===== src/rtl/threshold_debounce_fsm_pkg.sv =====
// Shared types for the threshold monitor: FSM state encoding, comparator
// sample classes and the flag classifier.
package threshold_mon_pkg;

   typedef enum logic [2:0] {
      ST_NORMAL     = 3'd0,
      ST_OVER_PEND  = 3'd1,
      ST_OVER_TRIP  = 3'd2,
      ST_UNDER_PEND = 3'd3,
      ST_UNDER_TRIP = 3'd4,
      ST_FAULT      = 3'd5
   } state_e;

   typedef enum logic [1:0] {
      CLS_GT  = 2'd0,
      CLS_LT  = 2'd1,
      CLS_EQ  = 2'd2,
      CLS_BAD = 2'd3
   } sample_class_e;

   // Exactly one flag set is a legal comparator result; anything else is BAD.
   function automatic sample_class_e classify(input logic gt, input logic lt, input logic eq);
      case ({gt, lt, eq})
         3'b100:  return CLS_GT;
         3'b010:  return CLS_LT;
         3'b001:  return CLS_EQ;
         default: return CLS_BAD;
      endcase
   endfunction

   function automatic int max_int(input int a, input int b);
      return (a > b) ? a : b;
   endfunction

endpackage


===== src/rtl/threshold_debounce_fsm_if.sv =====
// Comparator sample bus plus the fault-acknowledge strobe.
interface threshold_debounce_fsm_if;
   logic sample_valid;
   logic gt;
   logic lt;
   logic eq;
   logic clear;

   modport master (output sample_valid, gt, lt, eq, clear);
   modport slave  (input  sample_valid, gt, lt, eq, clear);
endinterface


===== src/rtl/threshold_debounce_fsm_sample_watchdog.sv =====
// Counts clocks since the last valid sample; timeout is a level that stays
// high while the count sits at TIMEOUT. TIMEOUT=0 disables the watchdog.
module sample_watchdog #(
   parameter int TIMEOUT = 1000
) (
   input  logic clk,
   input  logic rst_n,
   input  logic sample_valid,
   output logic timeout
);

   localparam int WDW = (TIMEOUT < 1) ? 1 : $clog2(TIMEOUT + 1);
   localparam logic [WDW-1:0] TMAX = WDW'(TIMEOUT);

   logic [WDW-1:0] cnt;

   // Restart on every valid sample, otherwise count up and hold at TIMEOUT.
   always_ff @(posedge clk or negedge rst_n) begin
      if (!rst_n) begin
         cnt <= '0;
      end else if (sample_valid) begin
         cnt <= '0;
      end else if (cnt != TMAX) begin
         cnt <= cnt + 1'b1;
      end
   end

   assign timeout = (TIMEOUT != 0) && (cnt == TMAX);

endmodule


===== src/rtl/threshold_debounce_fsm.sv =====
// Debounce/trip controller behind the threshold comparator. Requires
// CONFIRM_CNT agreeing samples to trip, RELEASE_CNT non-tripping samples to
// release, and raises FAULT on malformed flags or a stalled sample stream.
// Build option STICKY_FAULT_EN: FAULT leaves only on clear (watchdog idle);
// otherwise FAULT also leaves on the next well-formed sample.
module threshold_debounce_fsm
   import threshold_mon_pkg::*;
#(
   parameter int CONFIRM_CNT = 4,
   parameter int RELEASE_CNT = 8,
   parameter int TIMEOUT     = 1000
) (
   input  logic                      clk,
   input  logic                      rst_n,
   threshold_debounce_fsm_if.slave   smp,
   output logic                      over_o,
   output logic                      under_o,
   output logic                      fault_o,
   output logic                      cutoff_o,
   output logic                      event_o,
   output logic [2:0]                state_o
);

   localparam logic [2:0] S_NORMAL     = ST_NORMAL;
   localparam logic [2:0] S_OVER_PEND  = ST_OVER_PEND;
   localparam logic [2:0] S_OVER_TRIP  = ST_OVER_TRIP;
   localparam logic [2:0] S_UNDER_PEND = ST_UNDER_PEND;
   localparam logic [2:0] S_UNDER_TRIP = ST_UNDER_TRIP;
   localparam logic [2:0] S_FAULT      = ST_FAULT;

   localparam int CW = $clog2(max_int(CONFIRM_CNT, RELEASE_CNT) + 1);
   localparam logic [CW-1:0] CONF_C = CW'(CONFIRM_CNT);
   localparam logic [CW-1:0] REL_C  = CW'(RELEASE_CNT);
   // With a single-sample confirm the pending states are skipped.
   localparam logic [2:0] OVER_ENTRY  = (CONFIRM_CNT == 1) ? S_OVER_TRIP  : S_OVER_PEND;
   localparam logic [2:0] UNDER_ENTRY = (CONFIRM_CNT == 1) ? S_UNDER_TRIP : S_UNDER_PEND;

   logic [2:0]    state, state_nxt;
   logic [CW-1:0] cnt, cnt_nxt;
   logic [CW-1:0] rel, rel_nxt;
   logic          timeout;
   logic          bad, tmo, fault_exit;
   sample_class_e cls;

   function automatic logic [CW-1:0] sat_inc(input logic [CW-1:0] v);
      return (&v) ? v : v + 1'b1;
   endfunction

   sample_watchdog #(.TIMEOUT(TIMEOUT)) u_watchdog (
      .clk          (clk),
      .rst_n        (rst_n),
      .sample_valid (smp.sample_valid),
      .timeout      (timeout)
   );

   // Next-state and counter logic; fault conditions outrank everything.
   always_comb begin
      state_nxt = state;
      cnt_nxt   = cnt;
      rel_nxt   = rel;
      cls       = classify(smp.gt, smp.lt, smp.eq);
      bad       = smp.sample_valid && (cls == CLS_BAD);
      // A valid sample in the same cycle masks the timeout.
      tmo       = timeout && !smp.sample_valid;
`ifdef STICKY_FAULT_EN
      fault_exit = smp.clear && !timeout && !bad;
`else
      fault_exit = (smp.sample_valid && !bad) || (smp.clear && !tmo && !bad);
`endif
      if (state == S_FAULT) begin
         if (fault_exit) state_nxt = S_NORMAL;
      end else if (bad || tmo || (state > S_FAULT)) begin
         state_nxt = S_FAULT;
      end else if (smp.sample_valid) begin
         case (state)
            S_NORMAL: begin
               if (cls == CLS_GT)      state_nxt = OVER_ENTRY;
               else if (cls == CLS_LT) state_nxt = UNDER_ENTRY;
            end
            S_OVER_PEND: begin
               if (cls == CLS_GT) begin
                  if (sat_inc(cnt) >= CONF_C) state_nxt = S_OVER_TRIP;
                  else                        cnt_nxt   = sat_inc(cnt);
               end else if (cls == CLS_LT) begin
                  state_nxt = UNDER_ENTRY;
               end else begin
                  state_nxt = S_NORMAL;
               end
            end
            S_UNDER_PEND: begin
               if (cls == CLS_LT) begin
                  if (sat_inc(cnt) >= CONF_C) state_nxt = S_UNDER_TRIP;
                  else                        cnt_nxt   = sat_inc(cnt);
               end else if (cls == CLS_GT) begin
                  state_nxt = OVER_ENTRY;
               end else begin
                  state_nxt = S_NORMAL;
               end
            end
            S_OVER_TRIP: begin
               if (cls == CLS_GT)                 rel_nxt   = '0;
               else if (sat_inc(rel) >= REL_C)    state_nxt = S_NORMAL;
               else                               rel_nxt   = sat_inc(rel);
            end
            S_UNDER_TRIP: begin
               if (cls == CLS_LT)                 rel_nxt   = '0;
               else if (sat_inc(rel) >= REL_C)    state_nxt = S_NORMAL;
               else                               rel_nxt   = sat_inc(rel);
            end
            default: ;
         endcase
      end
      // Every state change restarts both counters; pending entry counts the
      // sample that caused it.
      if (state_nxt != state) begin
         cnt_nxt = ((state_nxt == S_OVER_PEND) || (state_nxt == S_UNDER_PEND)) ? CW'(1) : '0;
         rel_nxt = '0;
      end
   end

   // State, counters and registered outputs decoded from the next state.
   always_ff @(posedge clk or negedge rst_n) begin
      if (!rst_n) begin
         state    <= S_NORMAL;
         cnt      <= '0;
         rel      <= '0;
         over_o   <= 1'b0;
         under_o  <= 1'b0;
         fault_o  <= 1'b0;
         cutoff_o <= 1'b0;
         event_o  <= 1'b0;
      end else begin
         state    <= state_nxt;
         cnt      <= cnt_nxt;
         rel      <= rel_nxt;
         over_o   <= (state_nxt == S_OVER_TRIP);
         under_o  <= (state_nxt == S_UNDER_TRIP);
         fault_o  <= (state_nxt == S_FAULT);
         cutoff_o <= (state_nxt == S_OVER_TRIP) || (state_nxt == S_UNDER_TRIP) ||
                     (state_nxt == S_FAULT);
         event_o  <= (state_nxt != state) &&
                     ((state_nxt == S_OVER_TRIP) || (state_nxt == S_UNDER_TRIP) ||
                      (state_nxt == S_FAULT));
      end
   end

   assign state_o = state;

endmodule


===== src/flat_wrapper.sv =====
// flat-port wrapper written by rule: the top's interface ports become plain ports
module threshold_debounce_fsm_flat import threshold_mon_pkg::*;
#(
   parameter int CONFIRM_CNT = 4,
   parameter int RELEASE_CNT = 8,
   parameter int TIMEOUT     = 1000
)
  (clk, rst_n, over_o, under_o, fault_o, cutoff_o, event_o, state_o, smp_sample_valid, smp_gt, smp_lt, smp_eq, smp_clear);
  threshold_debounce_fsm_if smp_i ();
  input  logic clk;
  input  logic rst_n;
  output logic over_o;
  output logic under_o;
  output logic fault_o;
  output logic cutoff_o;
  output logic event_o;
  output logic [2:0] state_o;
  input wire logic [$bits(smp_i.sample_valid)-1:0] smp_sample_valid;
  input wire logic [$bits(smp_i.gt)-1:0] smp_gt;
  input wire logic [$bits(smp_i.lt)-1:0] smp_lt;
  input wire logic [$bits(smp_i.eq)-1:0] smp_eq;
  input wire logic [$bits(smp_i.clear)-1:0] smp_clear;
  assign smp_i.sample_valid = smp_sample_valid;
  assign smp_i.gt = smp_gt;
  assign smp_i.lt = smp_lt;
  assign smp_i.eq = smp_eq;
  assign smp_i.clear = smp_clear;
  threshold_debounce_fsm #(.CONFIRM_CNT(CONFIRM_CNT), .RELEASE_CNT(RELEASE_CNT), .TIMEOUT(TIMEOUT)) u_core (.clk(clk), .rst_n(rst_n), .smp(smp_i), .over_o(over_o), .under_o(under_o), .fault_o(fault_o), .cutoff_o(cutoff_o), .event_o(event_o), .state_o(state_o));
endmodule

===== config.mk =====
export PLATFORM = asap7
export DESIGN_NAME = threshold_debounce_fsm_flat
export DESIGN_NICKNAME = d
export VERILOG_FILES = /design/src/rtl/threshold_debounce_fsm_pkg.sv /design/src/rtl/threshold_debounce_fsm_if.sv /design/src/rtl/threshold_debounce_fsm_sample_watchdog.sv /design/src/rtl/threshold_debounce_fsm.sv /design/src/flat_wrapper.sv
export SDC_FILE = /design/constraint.sdc
export NUM_CORES = 1
export LEC_CHECK = 0
export BUFFER_PORTS_ARGS = -buffer_cell BUFx2_ASAP7_75t_R
export CAP_MARGIN = 10
export CORE_MARGIN = 0.5
export CORE_UTILIZATION = 45
export CORNER = WC
export CTS_BUF_LIST = BUFx4_ASAP7_75t_R BUFx8_ASAP7_75t_R BUFx16f_ASAP7_75t_R
export DETAILED_ROUTE_END_ITERATION = 8
export GPL_TIMING_DRIVEN = 1
export SYNTH_ARGS = -nofsm -noshare
export SYNTH_HDL_FRONTEND = slang
export SYNTH_SLANG_ARGS = --single-unit

===== constraint.sdc =====
# times in ps, capacitances in fF
create_clock -name clk -period 570 [get_ports clk]
set_input_delay 57 -clock clk [delete_from_list [all_inputs] [get_ports clk]]
set_output_delay 57 -clock clk [all_outputs]
set_load 1 [all_outputs]

===== asap7_excerpts/config.mk =====
# Some lines of asap7/config.mk
# A value set with ?= is a default, which the design's own settings replace.
export DONT_USE_CELLS          = *x1p*_ASAP7* *xp*_ASAP7*
export DONT_USE_CELLS          += SDF* ICG*
export IO_PLACER_H             ?= M4
export IO_PLACER_V             ?= M5
export MIN_ROUTING_LAYER       ?= M2
export MIN_CLK_ROUTING_LAYER   ?= M4
export MAX_ROUTING_LAYER       ?= M7

===== asap7_excerpts/tech.lef =====
# Some lines of asap7/lef/asap7_tech_1x_201209.lef
LAYER M2
  TYPE ROUTING ;
  DIRECTION HORIZONTAL ;
  WIDTH 0.018 ;
  PITCH 0.045 0.036 ;
END M2
LAYER M3
  TYPE ROUTING ;
  DIRECTION VERTICAL ;
  PITCH 0.036 ;
  WIDTH 0.018 ;
END M3
LAYER M4
  TYPE ROUTING ;
  DIRECTION HORIZONTAL ;
  PITCH 0.048 ;
  WIDTH 0.024 ;
END M4
LAYER M5
  TYPE ROUTING ;
  DIRECTION VERTICAL ;
  PITCH 0.048 ;
  WIDTH 0.024 ;
END M5
LAYER M6
  TYPE ROUTING ;
  DIRECTION HORIZONTAL ;
  PITCH 0.064 ;
  WIDTH 0.032 ;
END M6
LAYER M7
  TYPE ROUTING ;
  DIRECTION VERTICAL ;
  PITCH 0.064 ;
  WIDTH 0.032 ;
  TYPE ROUTING ;
  DIRECTION VERTICAL ;
END M7
# Some lines of asap7/lef/asap7sc7p5t_28_R_1x_220121a.lef
SITE asap7sc7p5t
  CLASS CORE ;
  SIZE 0.054 BY 0.270 ;
END asap7sc7p5t

===== asap7_excerpts/setRC.tcl =====
# Some lines of asap7/setRC.tcl
# kohm/um and fF/um, for estimates until the routed wires are extracted.
set_layer_rc -layer M2 -resistance 4.62311E-02 -capacitance 1.84542E-01
set_layer_rc -layer M3 -resistance 3.63251E-02 -capacitance 1.53955E-01
set_layer_rc -layer M4 -resistance 2.03083E-02 -capacitance 1.89434E-01
set_layer_rc -layer M5 -resistance 1.93005E-02 -capacitance 1.71593E-01
set_layer_rc -layer M6 -resistance 1.18619E-02 -capacitance 1.76146E-01
set_layer_rc -layer M7 -resistance 1.25311E-02 -capacitance 1.47030E-01
set_wire_rc -signal -resistance 3.23151E-02 -capacitance 1.73323E-01
set_wire_rc -clock -resistance 5.13971E-02 -capacitance 1.44549E-01

===== asap7_excerpts/cells.lib =====
/* An excerpt, not the whole library; the values are those that the flow read. Cells: for some kinds
   of gate, the type with the most total area after synthesis of the first run. It also covers part
   of the worst setup path after synthesis of the first run. Some of that path's arcs have their
   delay table, with only the index points near the path's slews and loads. Of an arc's conditions,
   only those that set its delay on the path are kept. The other tables are samples, cut to their
   first index points. Units and nominal conditions, the same in each file, are given once. Other
   cells, attributes and tables are omitted. */
/* asap7/lib/NLDM/asap7sc7p5t_AO_RVT_SS_nldm_211120.lib.gz */
library (asap7sc7p5t_AO_RVT_SS_nldm_211120) {
  delay_model : table_lookup;
  capacitive_load_unit (1,ff);
  leakage_power_unit : "1pW";
  time_unit : "1ps";
  voltage_unit : "1V";
  input_threshold_pct_fall : 50;
  input_threshold_pct_rise : 50;
  nom_temperature : 100;
  nom_voltage : 0.63;
  output_threshold_pct_fall : 50;
  output_threshold_pct_rise : 50;
  slew_lower_threshold_pct_fall : 10;
  slew_lower_threshold_pct_rise : 10;
  slew_upper_threshold_pct_fall : 90;
  slew_upper_threshold_pct_rise : 90;
  operating_conditions (PVT_0P63V_100C) {
    process : 1;
    temperature : 100;
    voltage : 0.63;
  }
  lu_table_template (delay_template_7x7_x1) {
    variable_1 : input_net_transition;
    variable_2 : total_output_net_capacitance;
  }
  cell (AO21x1_ASAP7_75t_R) {
    area : 0.08748;
    leakage_power () {
      value : 1595.57;
    }
    pin (Y) {
      direction : output;
      function : "(A1 * A2) + (B)";
    }
    pin (A1) {
      direction : input;
      capacitance : 0.514506;
    }
    pin (A2) {
      direction : input;
      capacitance : 0.528252;
    }
    pin (B) {
      direction : input;
      capacitance : 0.529141;
    }
  }
  cell (AOI21x1_ASAP7_75t_R) {
    area : 0.11664;
    pin (Y) {
      direction : output;
      function : "(!A1 * !B) + (!A2 * !B)";
      timing () {
        related_pin : "B";
        timing_sense : negative_unate;
        timing_type : combinational;
        when : "(A1 * !A2)";
        cell_rise (delay_template_7x7_x1) {
          index_1 ("10, 20, 40");
          index_2 ("0.36, 0.72, 1.44, 2.88, 5.76");
          values ( \
            "14.0341, 16.4854, 21.2389, 30.6509, 48.9096", \
            "17.0664, 19.4792, 24.1901, 33.5064, 51.896", \
            "21.4104, 24.5949, 30.3571, 39.7861, 58.305" \
          );
        }
      }
    }
    pin (A1) {
      direction : input;
      capacitance : 1.02945;
    }
    pin (A2) {
      direction : input;
      capacitance : 0.885352;
    }
    pin (B) {
      direction : input;
      capacitance : 1.06635;
    }
  }
}
/* asap7/lib/NLDM/asap7sc7p5t_INVBUF_RVT_SS_nldm_220122.lib.gz */
library (asap7sc7p5t_INVBUF_RVT_SS_nldm_211120) {
  cell (INVx1_ASAP7_75t_R) {
    area : 0.04374;
    leakage_power () {
      value : 707.158;
    }
    pin (Y) {
      direction : output;
      function : "!A";
    }
    pin (A) {
      direction : input;
      capacitance : 0.578766;
    }
  }
}
/* asap7/lib/NLDM/asap7sc7p5t_OA_RVT_SS_nldm_211120.lib.gz */
library (asap7sc7p5t_OA_RVT_SS_nldm_211120) {
  lu_table_template (delay_template_7x7_x1) {
    variable_1 : input_net_transition;
    variable_2 : total_output_net_capacitance;
  }
  cell (OA21x2_ASAP7_75t_R) {
    area : 0.10206;
    pin (Y) {
      direction : output;
      function : "(A1 * B) + (A2 * B)";
      timing () {
        related_pin : "A2";
        timing_sense : positive_unate;
        timing_type : combinational;
        cell_fall (delay_template_7x7_x1) {
          index_1 ("20, 40, 80");
          index_2 ("1.44, 2.88, 5.76");
          values ( \
            "40.2472, 45.5464, 54.2292", \
            "46.4492, 51.7218, 60.1648", \
            "56.8295, 62.3002, 71.2346" \
          );
        }
      }
    }
    pin (A1) {
      direction : input;
      capacitance : 0.513005;
    }
    pin (A2) {
      direction : input;
      capacitance : 0.542924;
    }
    pin (B) {
      direction : input;
      capacitance : 0.531608;
    }
  }
}
/* asap7/lib/NLDM/asap7sc7p5t_SEQ_RVT_SS_nldm_220123.lib */
library (asap7sc7p5t_SEQ_RVT_SS_nldm_220123) {
  lu_table_template (delay_template_7x7) {
    variable_1 : input_net_transition;
    variable_2 : total_output_net_capacitance;
  }
  power_lut_template (passive_power_template_7x1) {
    variable_1 : input_transition_time;
  }
  cell (DFFASRHQNx1_ASAP7_75t_R) {
    area : 0.37908;
    leakage_power () {
      value : 4004.39;
    }
    pin (QN) {
      direction : output;
      function : "IQN";
      timing () {
        related_pin : "CLK";
        timing_sense : non_unate;
        timing_type : rising_edge;
        cell_fall (delay_template_7x7) {
          index_1 ("5, 10");
          index_2 ("1.44, 2.88, 5.76");
          values ( \
            "89.6984, 103.894, 124.444", \
            "91.5516, 105.75, 126.286" \
          );
        }
      }
    }
    pin (CLK) {
      direction : input;
      capacitance : 0.433982;
      internal_power () {
        when : "(!D * !RESETN * !SETN * !QN)";
        rise_power (passive_power_template_7x1) {
          index_1 ("5, 10, 20");
          values ( \
            "0.212268, 0.210696, 0.208206" \
          );
        }
      }
    }
    pin (D) {
      direction : input;
      capacitance : 0.527811;
    }
    pin (RESETN) {
      direction : input;
      capacitance : 0.704025;
    }
    pin (SETN) {
      direction : input;
      capacitance : 1.02641;
    }
    ff (IQN,IQNN) {
      clear : "!SETN";
      clocked_on : "CLK";
      next_state : "!D";
      preset : "!RESETN";
    }
  }
}
/* asap7/lib/NLDM/asap7sc7p5t_SIMPLE_RVT_SS_nldm_211120.lib.gz */
library (asap7sc7p5t_SIMPLE_RVT_SS_nldm_211120) {
  lu_table_template (delay_template_7x7_x1) {
    variable_1 : input_net_transition;
    variable_2 : total_output_net_capacitance;
  }
  cell (AND2x2_ASAP7_75t_R) {
    area : 0.08748;
    leakage_power () {
      value : 2258.46;
    }
    pin (Y) {
      direction : output;
      function : "(A * B)";
    }
    pin (A) {
      direction : input;
      capacitance : 0.447496;
    }
    pin (B) {
      direction : input;
      capacitance : 0.490388;
    }
  }
  cell (OR3x1_ASAP7_75t_R) {
    area : 0.08748;
    pin (Y) {
      direction : output;
      function : "(A) + (B) + (C)";
      timing () {
        related_pin : "A";
        timing_sense : positive_unate;
        timing_type : combinational;
        cell_fall (delay_template_7x7_x1) {
          index_1 ("40, 80");
          index_2 ("0.72, 1.44");
          values ( \
            "48.7704, 54.2611", \
            "58.1873, 64.1409" \
          );
        }
      }
    }
    pin (A) {
      direction : input;
      capacitance : 0.549179;
    }
    pin (B) {
      direction : input;
      capacitance : 0.510903;
    }
    pin (C) {
      direction : input;
      capacitance : 0.511424;
    }
  }
  cell (OR4x1_ASAP7_75t_R) {
    area : 0.10206;
    pin (Y) {
      direction : output;
      function : "(A) + (B) + (C) + (D)";
      timing () {
        related_pin : "C";
        timing_sense : positive_unate;
        timing_type : combinational;
        cell_fall (delay_template_7x7_x1) {
          index_1 ("5, 10, 20");
          index_2 ("1.44, 2.88");
          values ( \
            "62.1563, 72.2673", \
            "63.1459, 73.2411", \
            "65.0076, 75.1061" \
          );
        }
      }
    }
    pin (A) {
      direction : input;
      capacitance : 0.553988;
    }
    pin (B) {
      direction : input;
      capacitance : 0.50988;
    }
    pin (C) {
      direction : input;
      capacitance : 0.505853;
    }
    pin (D) {
      direction : input;
      capacitance : 0.524946;
    }
  }
  cell (XNOR2x2_ASAP7_75t_R) {
    area : 0.16038;
    pin (Y) {
      direction : output;
      function : "(A * B) + (!A * !B)";
      timing () {
        related_pin : "B";
        timing_sense : negative_unate;
        timing_type : combinational;
        when : "!A";
        cell_fall (delay_template_7x7_x1) {
          index_1 ("40, 80");
          index_2 ("1.44, 2.88");
          values ( \
            "61.3654, 66.9726", \
            "69.093, 74.6678" \
          );
        }
      }
    }
    pin (A) {
      direction : input;
      capacitance : 0.902191;
    }
    pin (B) {
      direction : input;
      capacitance : 0.858791;
    }
  }
}

Cells and area after synthesis of the first run, for the excerpt's cell types.
Instances and area: DFFASRHQNx1 (number 26, total area 9.856 um^2); AND2x2 (number 15, total area 1.312 um^2); AO21x1 (number 12, total area 1.050 um^2); INVx1 (number 22, total area 0.962 um^2); OR3x1 (number 11, total area 0.962 um^2); OR4x1 (number 4, total area 0.408 um^2); AOI21x1 (number 3, total area 0.350 um^2); XNOR2x2 (number 2, total area 0.321 um^2); OA21x2 (number 3, total area 0.306 um^2); other types (24) (number 76, total area 8.209 um^2); all cells (number 174, total area 23.736 um^2).

Worst setup path after synthesis of the first run, arc by arc. Ideal clock, no wire load.

Path kind: reg-to-reg. Launch clock arrival: 0.0 ps.

Arc by arc: DFFASRHQNx1 (timing arc CLK to QN, edges rise to fall, slew at the input 0.0 ps, load 2.93 fF, cell delay 102.4 ps, arrival at the output 102.4 ps); OR3x1 (timing arc A to Y, edges fall to fall, slew at the input 60.5 ps, load 0.51 fF, cell delay 51.9 ps, arrival at the output 154.3 ps); OR4x1 (timing arc C to Y, edges fall to fall, slew at the input 17.8 ps, load 1.47 fF, cell delay 64.8 ps, arrival at the output 219.1 ps); OA211x2 (timing arc A2 to Y, edges fall to fall, slew at the input 30.8 ps, load 1.05 fF, cell delay 54.0 ps, arrival at the output 273.1 ps); OA21x2 (timing arc A2 to Y, edges fall to fall, slew at the input 22.6 ps, load 1.06 fF, cell delay 39.7 ps, arrival at the output 312.7 ps); AOI21x1 (timing arc B to Y, edges fall to rise, slew at the input 16.0 ps, load 3.36 fF, cell delay 35.4 ps, arrival at the output 348.1 ps); XNOR2x2 (timing arc B to Y, edges rise to fall, slew at the input 58.9 ps, load 2.11 fF, cell delay 67.6 ps, arrival at the output 415.8 ps); OR2x4 (timing arc A to Y, edges fall to fall, slew at the input 22.4 ps, load 3.46 fF, cell delay 56.0 ps, arrival at the output 471.8 ps); AOI21x1 (timing arc B to Y, edges fall to rise, slew at the input 26.0 ps, load 0.53 fF, cell delay 19.6 ps, arrival at the output 491.4 ps).

Arrival time: 491.4 ps. Data required time: 532.9 ps. Setup slack: 41.5 ps.

==> flow_summary.yaml, run 1 <==
clocking:
  clock_path_buffers: 2
  cts_root_buffer: "BUFx4"
  numCtsBuffers: 3
  holdBufCountCts: 0
  clkTransAtPathRegs_ps: 43
  htree_levels: 1
  cts.sinks: 26
  cts_tree: "built"
  clk_latency_ps: 79
  cts-resized-gates: 0
  cts_setup_buffers: 0
final_layout:
  n_antenna_cell: 0
  area_growth_pct: 17.3
  fillers: 291
  drive_gt1_share_pct: 32.3
  final_cell_mix: "26 x DFFASRHQNx1, 26 x TIEHIx1, 22 x INVx1"
  fin_nets: 225
synth:
  syn_inst: 174
  ys_ff_latch: 26
  synth_area_um2: 23.7
  synth_top_area_share_pct: 41.5
  ys_warn_count: 1
  yosys.cell_types.count: 33
  yosys-top-cells-area: "DFFASRHQNx1 42%, AND2x2 5.5%, AND3x1 5.2%"
  ys_seq_area_share_pct: 41.5
  syn_avg_cell_area_um2: 0.136
  synth_area_leader_cell: "DFFASRHQNx1"
drt:
  drt_pass1_iterations: 3
  drt-vias-per-instance: 6.11
  wl_per_cell_um: 1.52
  drc_errors: 0
  drt-total-wl_um: 410
  vias: 1644
  drtAntennaViolNets: 0
  drt_iter0_drc: 34
run:
  maxCapViolCount: 0
grt:
  grt_max_degree: 27
  grt_pass1_wl_um: 685
  grt_pass1_vias: 1562
  overflow: 0
  global_route.usage.total_pct: 7.99
run_status:
  status: "finished with violations"
  violations: "hold timing"
timing:
  max_slew_margin_pct: 45.8
  worst_slack_ps: 37.0
  fin_crit_sh_pct: 93.5
  clock_skew_ps: 6.02
  slew_violations: 0
  rsz0062_at_grt: "no"
  tns_ps: 0
  tightest_slew_ps: 173
  finalHoldViolCount: 3
  fin_crit_ps: 533
  setup_viol: 0
  holdWs_ps: -0.662
  fmax_mhz: 1880
floorplanning:
  dieArea_um2: 68.3
  start_util_pct: 47.1
  fp.coreArea_um2: 50.4
  rows: 26
  num_io_pins: 15
  die_w_um: 8.26
  die_h_um: 8.26
critical_path:
  crit_path_end_kind: "flip-flop"
  critPathArrivalTime_ps: 585
  r2r_cells: 8
  path_class: "reg2reg"
  critPathLaunch: "u_core.u_watchdog.cnt[6]"
  r2r_end: "u_core.rel[3]"
  endpoint: "u_core.rel[3]"
  crit_required_ps: 622
  r2r_start: "u_core.u_watchdog.cnt[6]"
  path_max_fanout: 5
  start_kind: "flip-flop"
  rrSetupSlack_ps: 37
power:
  cell_internal_pwr_w: 0.0000835
  p_sw_share_pct: 39.9
  ir_drop_mv: 1.23
  pwr-share-comb_pct: 51.6
  clockPowerShare_pct: 17.7
  p_per_area_mw_per_mm2: 5000
  p_leak_nw: 266
  seqPwrFrac_pct: 30.7
  p_sw_w: 0.0000555
min_path:
  min_path_type: "in2async"
placement:
  hpwl_um: 330
  port_buffers: 14
  post-place-ws_ps: 43.7
  place_congestion: 0.552
registers in the layout (all words and copies together) (netlist names):
| signal | count |
|---|---|
| u_core.fault_o | 1 |
| u_core.event_o | 1 |
| u_core.over_o | 1 |
| u_core.u_watchdog.cnt | 10 |
| u_core.rel | 4 |
| u_core.cutoff_o | 1 |
| u_core.state_o | 3 |
| u_core.under_o | 1 |
| u_core.cnt | 4 |
synthesized netlist by cell type (all sizes together):
| master | count |
|---|---|
| DFFASRHQN | 26 |
| INV | 24 |
| AND2 | 15 |
| AND3 | 14 |
| AO21 | 12 |
| OR3 | 11 |
| NAND2 | 10 |
| BUF | 6 |
| NOR2 | 6 |
| OR2 | 6 |
| AND4 | 5 |
| OAI21 | 5 |
| XOR2 | 5 |
| OA211 | 4 |
| OR4 | 4 |
| AOI21 | 3 |
| OA21 | 3 |
| OA31 | 3 |
| AO32 | 2 |
| XNOR2 | 2 |
| AND5 | 1 |
| AO211 | 1 |
| AO221 | 1 |
| AOI211 | 1 |
| NOR3 | 1 |
| OA22 | 1 |
| OR5 | 1 |
| TIEHI | 1 |
how the worst min path moves through the flow:
stage	depth (start not counted)	to
4_1_cts	1	u_core.u_watchdog.cnt[4]
5_1_grt	1	u_core.u_watchdog.cnt[3]
3_5_place_dp	1	u_core.cnt[1]
3_3_place_gp	1	u_core.cnt[1]
2_1_floorplan	0	u_core.cnt[0]
6_report	1	u_core.u_watchdog.cnt[4]
power by group through the flow:
stage	logic [W]	clock network [W]	registers, W
final	0.0000718	0.0000247	0.0000427
after global placement	0.0000708	0	0.0000438
after floorplan	0.0000616	0	0.0000408
after detailed placement	0.0000718	0	0.0000438
after CTS	0.0000719	0.0000249	0.0000429
after global routing	0.0000755	0.0000263	0.0000433
worst max-delay path, stage by stage, from the launching register on:
cell         delay, ps
DFFASRHQNx1        112
OR3x1               52
OR4x1               66
OA211x2             55
OR3x1               55
AND2x2              38
AO211x2             39
INVx1               31
AND4x2              58
layer usage:
layer | GRT usage (%) | wire [um] | share of wire [%] | vias to the layer above
M7 | 0 | 0 | 0 | -
M6 | 0 | 0 | 0 | 0
M5 | 2.00 | 7 | 1.7 | 0
M4 | 1.60 | 27 | 6.6 | 8
M3 | 15.4 | 197 | 48 | 76
M2 | 20.0 | 179 | 44 | 908
M1 | - | - | - | 652
stage by stage:
stage / instance area (um^2) / util [%] / power, W / cells
after global routing: 27.8 / 55.2 / 0.000145 / 269
after floorplan: 24.8 / - / 0.000102 / 199
final: 27.8 / 55.2 / 0.000139 / 269
after global placement: 27.4 / 54.3 / 0.000115 / 265
after detailed placement: 27.4 / 54.3 / 0.000116 / 265
after CTS: 27.8 / 55.2 / 0.000140 / 269
cell type report:
type | instances | area, um^2 | share of cell area [%]
Clock buffer | 4 | 0.481 | 1.73
Multi-Input combinational cell | 117 | 12.3 | 44.2
Tap cell | 52 | 1.52 | 5.45
Tie cell | 26 | 1.14 | 4.09
Inverter | 24 | 1.09 | 3.93
Sequential cell | 26 | 9.86 | 35.4
Timing Repair Buffer | 20 | 1.46 | 5.24
kinds of logic (layout without fill, tap and decap cells):
logic type,Yosys count,count (layout),synth area share [%]
buffers and inverters,30,48,6.51
XOR/XNOR,7,7,4.73
other,1,26,0.184
AO/OA/AOI/OAI,36,36,18.3
flip-flops,26,26,41.5
AND/OR/NAND/NOR,74,74,28.7
Power figures use the tool's default switching activity.
==> inputs of run 2 (changes only) <==
Settings changed: ABC_AREA from default to 1, PLACE_DENSITY from default to 0.67.
Clock period 570 ps to 480 ps, I/O delays scaled along.
==> run 2 against run 1 <==
Net effect:
- the run now ends clean
- critical path depth is 2 higher
- critical path type unchanged
- synthesized cell count is 39% higher
- die area is 23% higher
==> flow_summary.yaml, run 2 <==
critical_path:
  critPathArrivalTime_ps: 519
  r2r_cells: 10
  crit_required_ps: 532
  rrSetupSlack_ps: 14
  path_max_fanout: 8
  start_kind: "flip-flop"
  critical_path.max_stage_delay_ps: 104
  r2r_start: "u_core.u_watchdog.cnt[1]"
  slowest_stage: "DFFASRHQNx1"
  path_class: "reg2reg"
  crit_top_cell: "NAND2x1"
  crit_path_end_kind: "flip-flop"
  r2r_end: "u_core.cnt[0]"
  timing.critical_path.cells: "NAND2x1 > NOR2x1 > NAND2x1 > OAI21x1 > OAI21x1 > BUFx3 > NAND3x1 > NAND2x2 > NAND3x1 > NAND2x1"
clocking:
  cts_tree: "built"
  clock_path_buffers: 2
  cts.sinks: 26
  numCtsBuffers: 3
  cts_root_buffer: "BUFx4"
  htree_levels: 1
  clk_latency_ps: 78
  clkTransAtPathRegs_ps: 39
synth:
  yosysMostFrequentCell: "INVx1"
  ys_seq_area_share_pct: 32.9
  synth_top_area_share_pct: 32.9
  yosys-top-cells-area: "DFFASRHQNx1 33%, NOR2x1 9.3%, NAND2x1 7.0%"
  syn_avg_cell_area_um2: 0.124
  synthTopCellsByCount: "39 x INVx1, 32 x NOR2x1, 26 x DFFASRHQNx1"
  ys_ff_latch: 26
  synth_area_um2: 30.0
  postSynth.asyncResetShare_pct: 100
  syn_inst: 241
  synth_ff_type: "DFFASRHQNx1"
  ys_warn_count: 1
  synth_area_leader_cell: "DFFASRHQNx1"
  yosys.cell_types.count: 31
final_layout:
  n_antenna_cell: 0
  regMostFlops: "u_core.u_watchdog.cnt"
  drive_gt1_share_pct: 27.5
  post-route-cell-area_um2: 36.4
  reg_top3: "u_core.u_watchdog.cnt x10, u_core.cnt x4, u_core.rel x4"
  seq_area_um2: 9.86
  final_cell_mix: "43 x BUFx2, 39 x INVx1, 32 x NOR2x1"
  fillers: 378
  largest_register_ffs: 10
  layout_commonest_cell: "BUFx2"
  area_growth_pct: 21.4
  multiInputGateArea_um2: 16.9
  fin_nets: 322
timing:
  tightest_slew_ps: 179
  setup_viol: 0
  fin_crit_sh_pct: 97.2
  fmax_mhz: 2140
  holdWs_ps: 9.38
  clock_skew_ps: 5.58
  tns_ps: 0
  fin_crit_ps: 466
  rsz0062_at_grt: "yes"
  finalHoldViolCount: 0
  slew_violations: 0
  max_slew_margin_pct: 44.1
placement:
  hpwl_um: 412
  place_congestion: 0.525
  port_buffers: 14
  placed_cell_area_um2: 34.5
min_path:
  hp-start: "smp_sample_valid"
  whs_endpoint: "u_core.u_watchdog.cnt[7]"
  hold_depth: 3
  min_path_type: "in2reg"
drt:
  drt_pass1_iterations: 3
  vias: 2146
  drt-total-wl_um: 521
  drt_iter0_drc: 24
  drtAntennaViolNets: 0
  drt-vias-per-instance: 5.75
  drc_errors: 0
  wl_per_cell_um: 1.40
floorplanning:
  fp.coreArea_um2: 65.6
  num_io_pins: 15
  die_w_um: 9.16
  start_util_pct: 45.7
  die_h_um: 9.16
  rows: 30
  dieArea_um2: 83.9
grt:
  grt_max_degree: 27
  grt_pass1_wl_um: 841
  overflow: 0
  global_route.usage.total_pct: 7.69
  grt_pass1_vias: 1858
power:
  p_leak_nw: 353
  ir_drop_mv: 2.24
  p_per_area_mw_per_mm2: 6570
  p_total_w: 0.000239
run:
  maxCapViolCount: 0
run_status:
  status: "complete, no violations"
[run 2: where the power goes]
group           total, W  switching, W  internal [W]
combinational   0.000168     0.0000977     0.0000697
sequential     0.0000480    0.00000281     0.0000451
clock          0.0000234     0.0000145    0.00000892
[run 2: timing repair]
action	in CTS	in global routing
setup endpoints to repair	8	8
pin swaps	1	6
endpoints found under the hold margin	27	0
setup buffers	2	15
hold buffers	2	0
gates resized for setup	0	5
[run 2: layout make-up]
class                           instances  area share [%]
Multi-Input combinational cell        160            46.6
Sequential cell                        26            27.1
Timing Repair Buffer                   52            11.3
Inverter                               46            6.29
Tap cell                               60            4.81
Tie cell                               26            3.13
Clock buffer                            3           0.842
[run 2: worst max-delay path by stage]
stage / slack [ps] / startpoint / cells past startpoint / to
after floorplan: 0.9 / u_core.state_o[2] / 10 / u_core.cnt[2]
after global placement: 0.3 / u_core.state_o[0] / 9 / u_core.rel[0]
after detailed placement: -12 / u_core.state_o[0] / 9 / u_core.rel[2]
after CTS: 2 / u_core.u_watchdog.cnt[1] / 10 / u_core.cnt[0]
after global routing: -6 / u_core.u_watchdog.cnt[1] / 10 / u_core.cnt[0]
final: 14 / u_core.u_watchdog.cnt[1] / 10 / u_core.cnt[0]
[run 2: layer usage]
| layer | global-route usage [%] | up-vias | wire length (um) |
|---|---|---|---|
| M4 | 1.25 | 9 | 28 |
| M5 | 1.55 | 0 | 6 |
| M2 | 20.2 | 1182 | 231 |
| M3 | 14.5 | 77 | 254 |
| M7 | 0 | - | 0 |
| M1 | - | 878 | - |
| M6 | 0 | 0 | 0 |
[run 2: stage by stage]
stage | setup WS [ps] | util [%] | std cells
6_report | 13.6 | 55.4 | 373
4_1_cts | 1.93 | 53.6 | 358
2_1_floorplan | 0.871 | - | 266
5_1_grt | -6.21 | 55.4 | 373
3_5_place_dp | -12.0 | 52.6 | 351
3_3_place_gp | 0.319 | 52.6 | 351
[run 2: kinds of logic after synthesis]
kind of cell	after synthesis	synth area share, %
AND/OR/NAND/NOR	108	36.4
AO/OA/AOI/OAI	50	19.1
buffers and inverters	54	10.5
other	1	0.146
XOR/XNOR	2	1.07
flip-flops	26	32.9
[run 2: worst max-delay path: cells and delay by family, from the launching register on]
kind / cells / cell delay [ps]
AND/OR/NAND/NOR: 7 / 214
flip-flops: 1 / 104
AO/OA/AOI/OAI: 2 / 71
buffers and inverters: 1 / 50
==> inputs of run 3 (changes only) <==
Settings changed: CORE_MARGIN 0.5 to 1.5.
==> run 3 against run 2 <==
Net effect:
- cell count up 2.9%
- core utilization rose by 3.4 points
- largest cell class unchanged
- combinational power about the same
- sequential share of layout area fell by 0.68 points
- critical path type unchanged
- register-to-register slack lost 3 ps
- largest power group unchanged
- clock-buffer cell count is the same
==> flow_summary.yaml, run 3 (synthesis gave the netlist of run 2 again) <==
final_layout:
  regMostFlops: "u_core.u_watchdog.cnt"
  final_cell_mix: "52 x BUFx2, 38 x INVx1, 32 x NOR2x1"
  postLayoutCoreUtil_pct: 58.8
  fin_cells: 384
  largest_register_ffs: 10
  drive_gt1_share_pct: 30.7
  reg_top3: "u_core.u_watchdog.cnt x10, u_core.cnt x4, u_core.rel x4"
  fin_nets: 334
  layout_commonest_cell: "BUFx2"
  n_antenna_cell: 0
  area_growth_pct: 24.5
  fillers: 386
critical_path:
  critPathArrivalTime_ps: 526
  critical_path.max_stage_delay_ps: 130
  endpoint: "u_core.rel[2]"
  timing.critical_path.cells: "BUFx3 > AND3x1 > NAND2x1 > OAI21x1 > NOR2x1 > AO31x2 > INVx1 > AOI21x1 > AND3x1"
  r2r_end: "u_core.rel[2]"
  critPathLaunch: "u_core.state_o[2]"
  r2r_start: "u_core.state_o[2]"
  path_class: "reg2reg"
  crit_top_cell: "AND3x1"
  start_kind: "flip-flop"
  cp.depth: 9
  rrSetupSlack_ps: 11
  path_max_fanout: 8
  r2r_cells: 9
  critPathBufInv: 2
  slowest_stage: "DFFASRHQNx1"
  crit_required_ps: 536
  crit_path_end_kind: "flip-flop"
  path_delay_family: "simple AND/OR/NAND/NOR gates"
timing:
  worst_slack_ps: 10.6
  slew_violations: 0
  fin_crit_sh_pct: 97.8
  fin_crit_ps: 469
  tightest_slew_ps: 180
  setup_viol: 0
  fmax_mhz: 2130
  rsz0062_at_grt: "yes"
  max_slew_margin_pct: 43.6
  finalHoldViolCount: 0
  clock_skew_ps: 6.15
clocking:
  clock_path_buffers: 2
  htree_levels: 1
  numCtsBuffers: 3
  cts.sinks: 26
  cts_root_buffer: "BUFx4"
  clk_latency_ps: 79
  cts_tree: "built"
  clkTransAtPathRegs_ps: 44
power:
  p_total_w: 0.000245
  p_leak_nw: 371
  ir_drop_mv: 2.00
  p_per_area_mw_per_mm2: 6580
placement:
  post-place-ws_ps: -2.04
  port_buffers: 14
  hpwl_um: 437
  place_congestion: 0.512
  dp.cells: 356
floorplanning:
  fp.coreArea_um2: 63.4
  rows: 29
  num_io_pins: 15
  dieArea_um2: 125
  die_h_um: 11.2
  die_w_um: 11.2
  start_util_pct: 47.3
grt:
  grt_pass1_wl_um: 867
  grt_pass1_vias: 1926
  global_route.usage.total_pct: 5.30
  grt_max_degree: 27
  overflow: 0
drt:
  m4WireLength_um: 32
  drt-total-wl_um: 536
  drt_pass1_iterations: 3
  wl_per_cell_um: 1.40
  drtAntennaViolNets: 0
  vias: 2141
  drc_errors: 0
  wl_m3_um: 259
  wl_m2_um: 235
  drt_iter0_drc: 62
  drt-vias-per-instance: 5.58
run_status:
  status: "complete, no violations"
min_path:
  min_path_type: "in2async"
run:
  maxCapViolCount: 0
run 3: changes by cell type in the layout (fill, tap and decap cells not counted), sizes merged:
cell  delta
BUF     +12
INV      +1
run 3: metrics by stage:
step	hold slack, ps	setup TNS (ps)	instance area (um^2)
after CTS	16.6	0	35.6
after global routing	19.8	-5.41	37.3
after detailed placement	89.7	-3.81	34.9
after floorplan	19.8	0	31.1
after global placement	89.1	-1.69	34.9
final	10.0	0	37.3
run 3: area by class of cell:
cell class	count	area [um^2]	area share, %
clock buffer	3	0.306	0.821
clock inverter	1	0.0729	0.195
inverter	46	2.29	6.14
multi-input combinational	160	16.9	45.4
sequential	26	9.86	26.4
tap	58	1.69	4.53
tie	26	1.14	3.05
timing repair buffer	64	5.02	13.4
run 3: worst min-delay path by stage:
stage	startpoint	cells after the start	end	slack, ps
4_1_cts	rst_n	2	u_core.rel[2]	17
2_1_floorplan	rst_n	0	u_core.cnt[0]	20
6_report	rst_n	2	u_core.rel[2]	10
5_1_grt	rst_n	2	u_core.rel[3]	20
3_5_place_dp	rst_n	1	u_core.rel[2]	90
3_3_place_gp	rst_n	1	u_core.rel[2]	89
run 3: routing by layer:
layer / track usage (%) / part of all wire, % / vias to the layer above
M1: - / - / 903
M2: 13.4 / 44 / 1163
M3: 10.4 / 48 / 70
M4: 0.549 / 6.0 / 5
M5: 1.20 / 1.7 / 0
M6: 0 / 0 / 0
M7: 0 / 0 / -
run 3: power by group:
part / total (W) / internal (W) / leakage (nW) / switching (W)
logic: 0.000171 / 0.0000731 / 313 / 0.0000975
registers: 0.0000496 / 0.0000451 / 51.7 / 0.00000447
clock network: 0.0000248 / 0.00000960 / 6.01 / 0.0000152
run 3: what timing repair did:
item / in CTS / in global routing
pin swaps: 1 / 15
gates resized for setup: 1 / 6
endpoints found under the hold margin: 26 / 0
setup buffers: 2 / 21
hold buffers: 1 / 0
setup endpoints to repair: 2 / 8
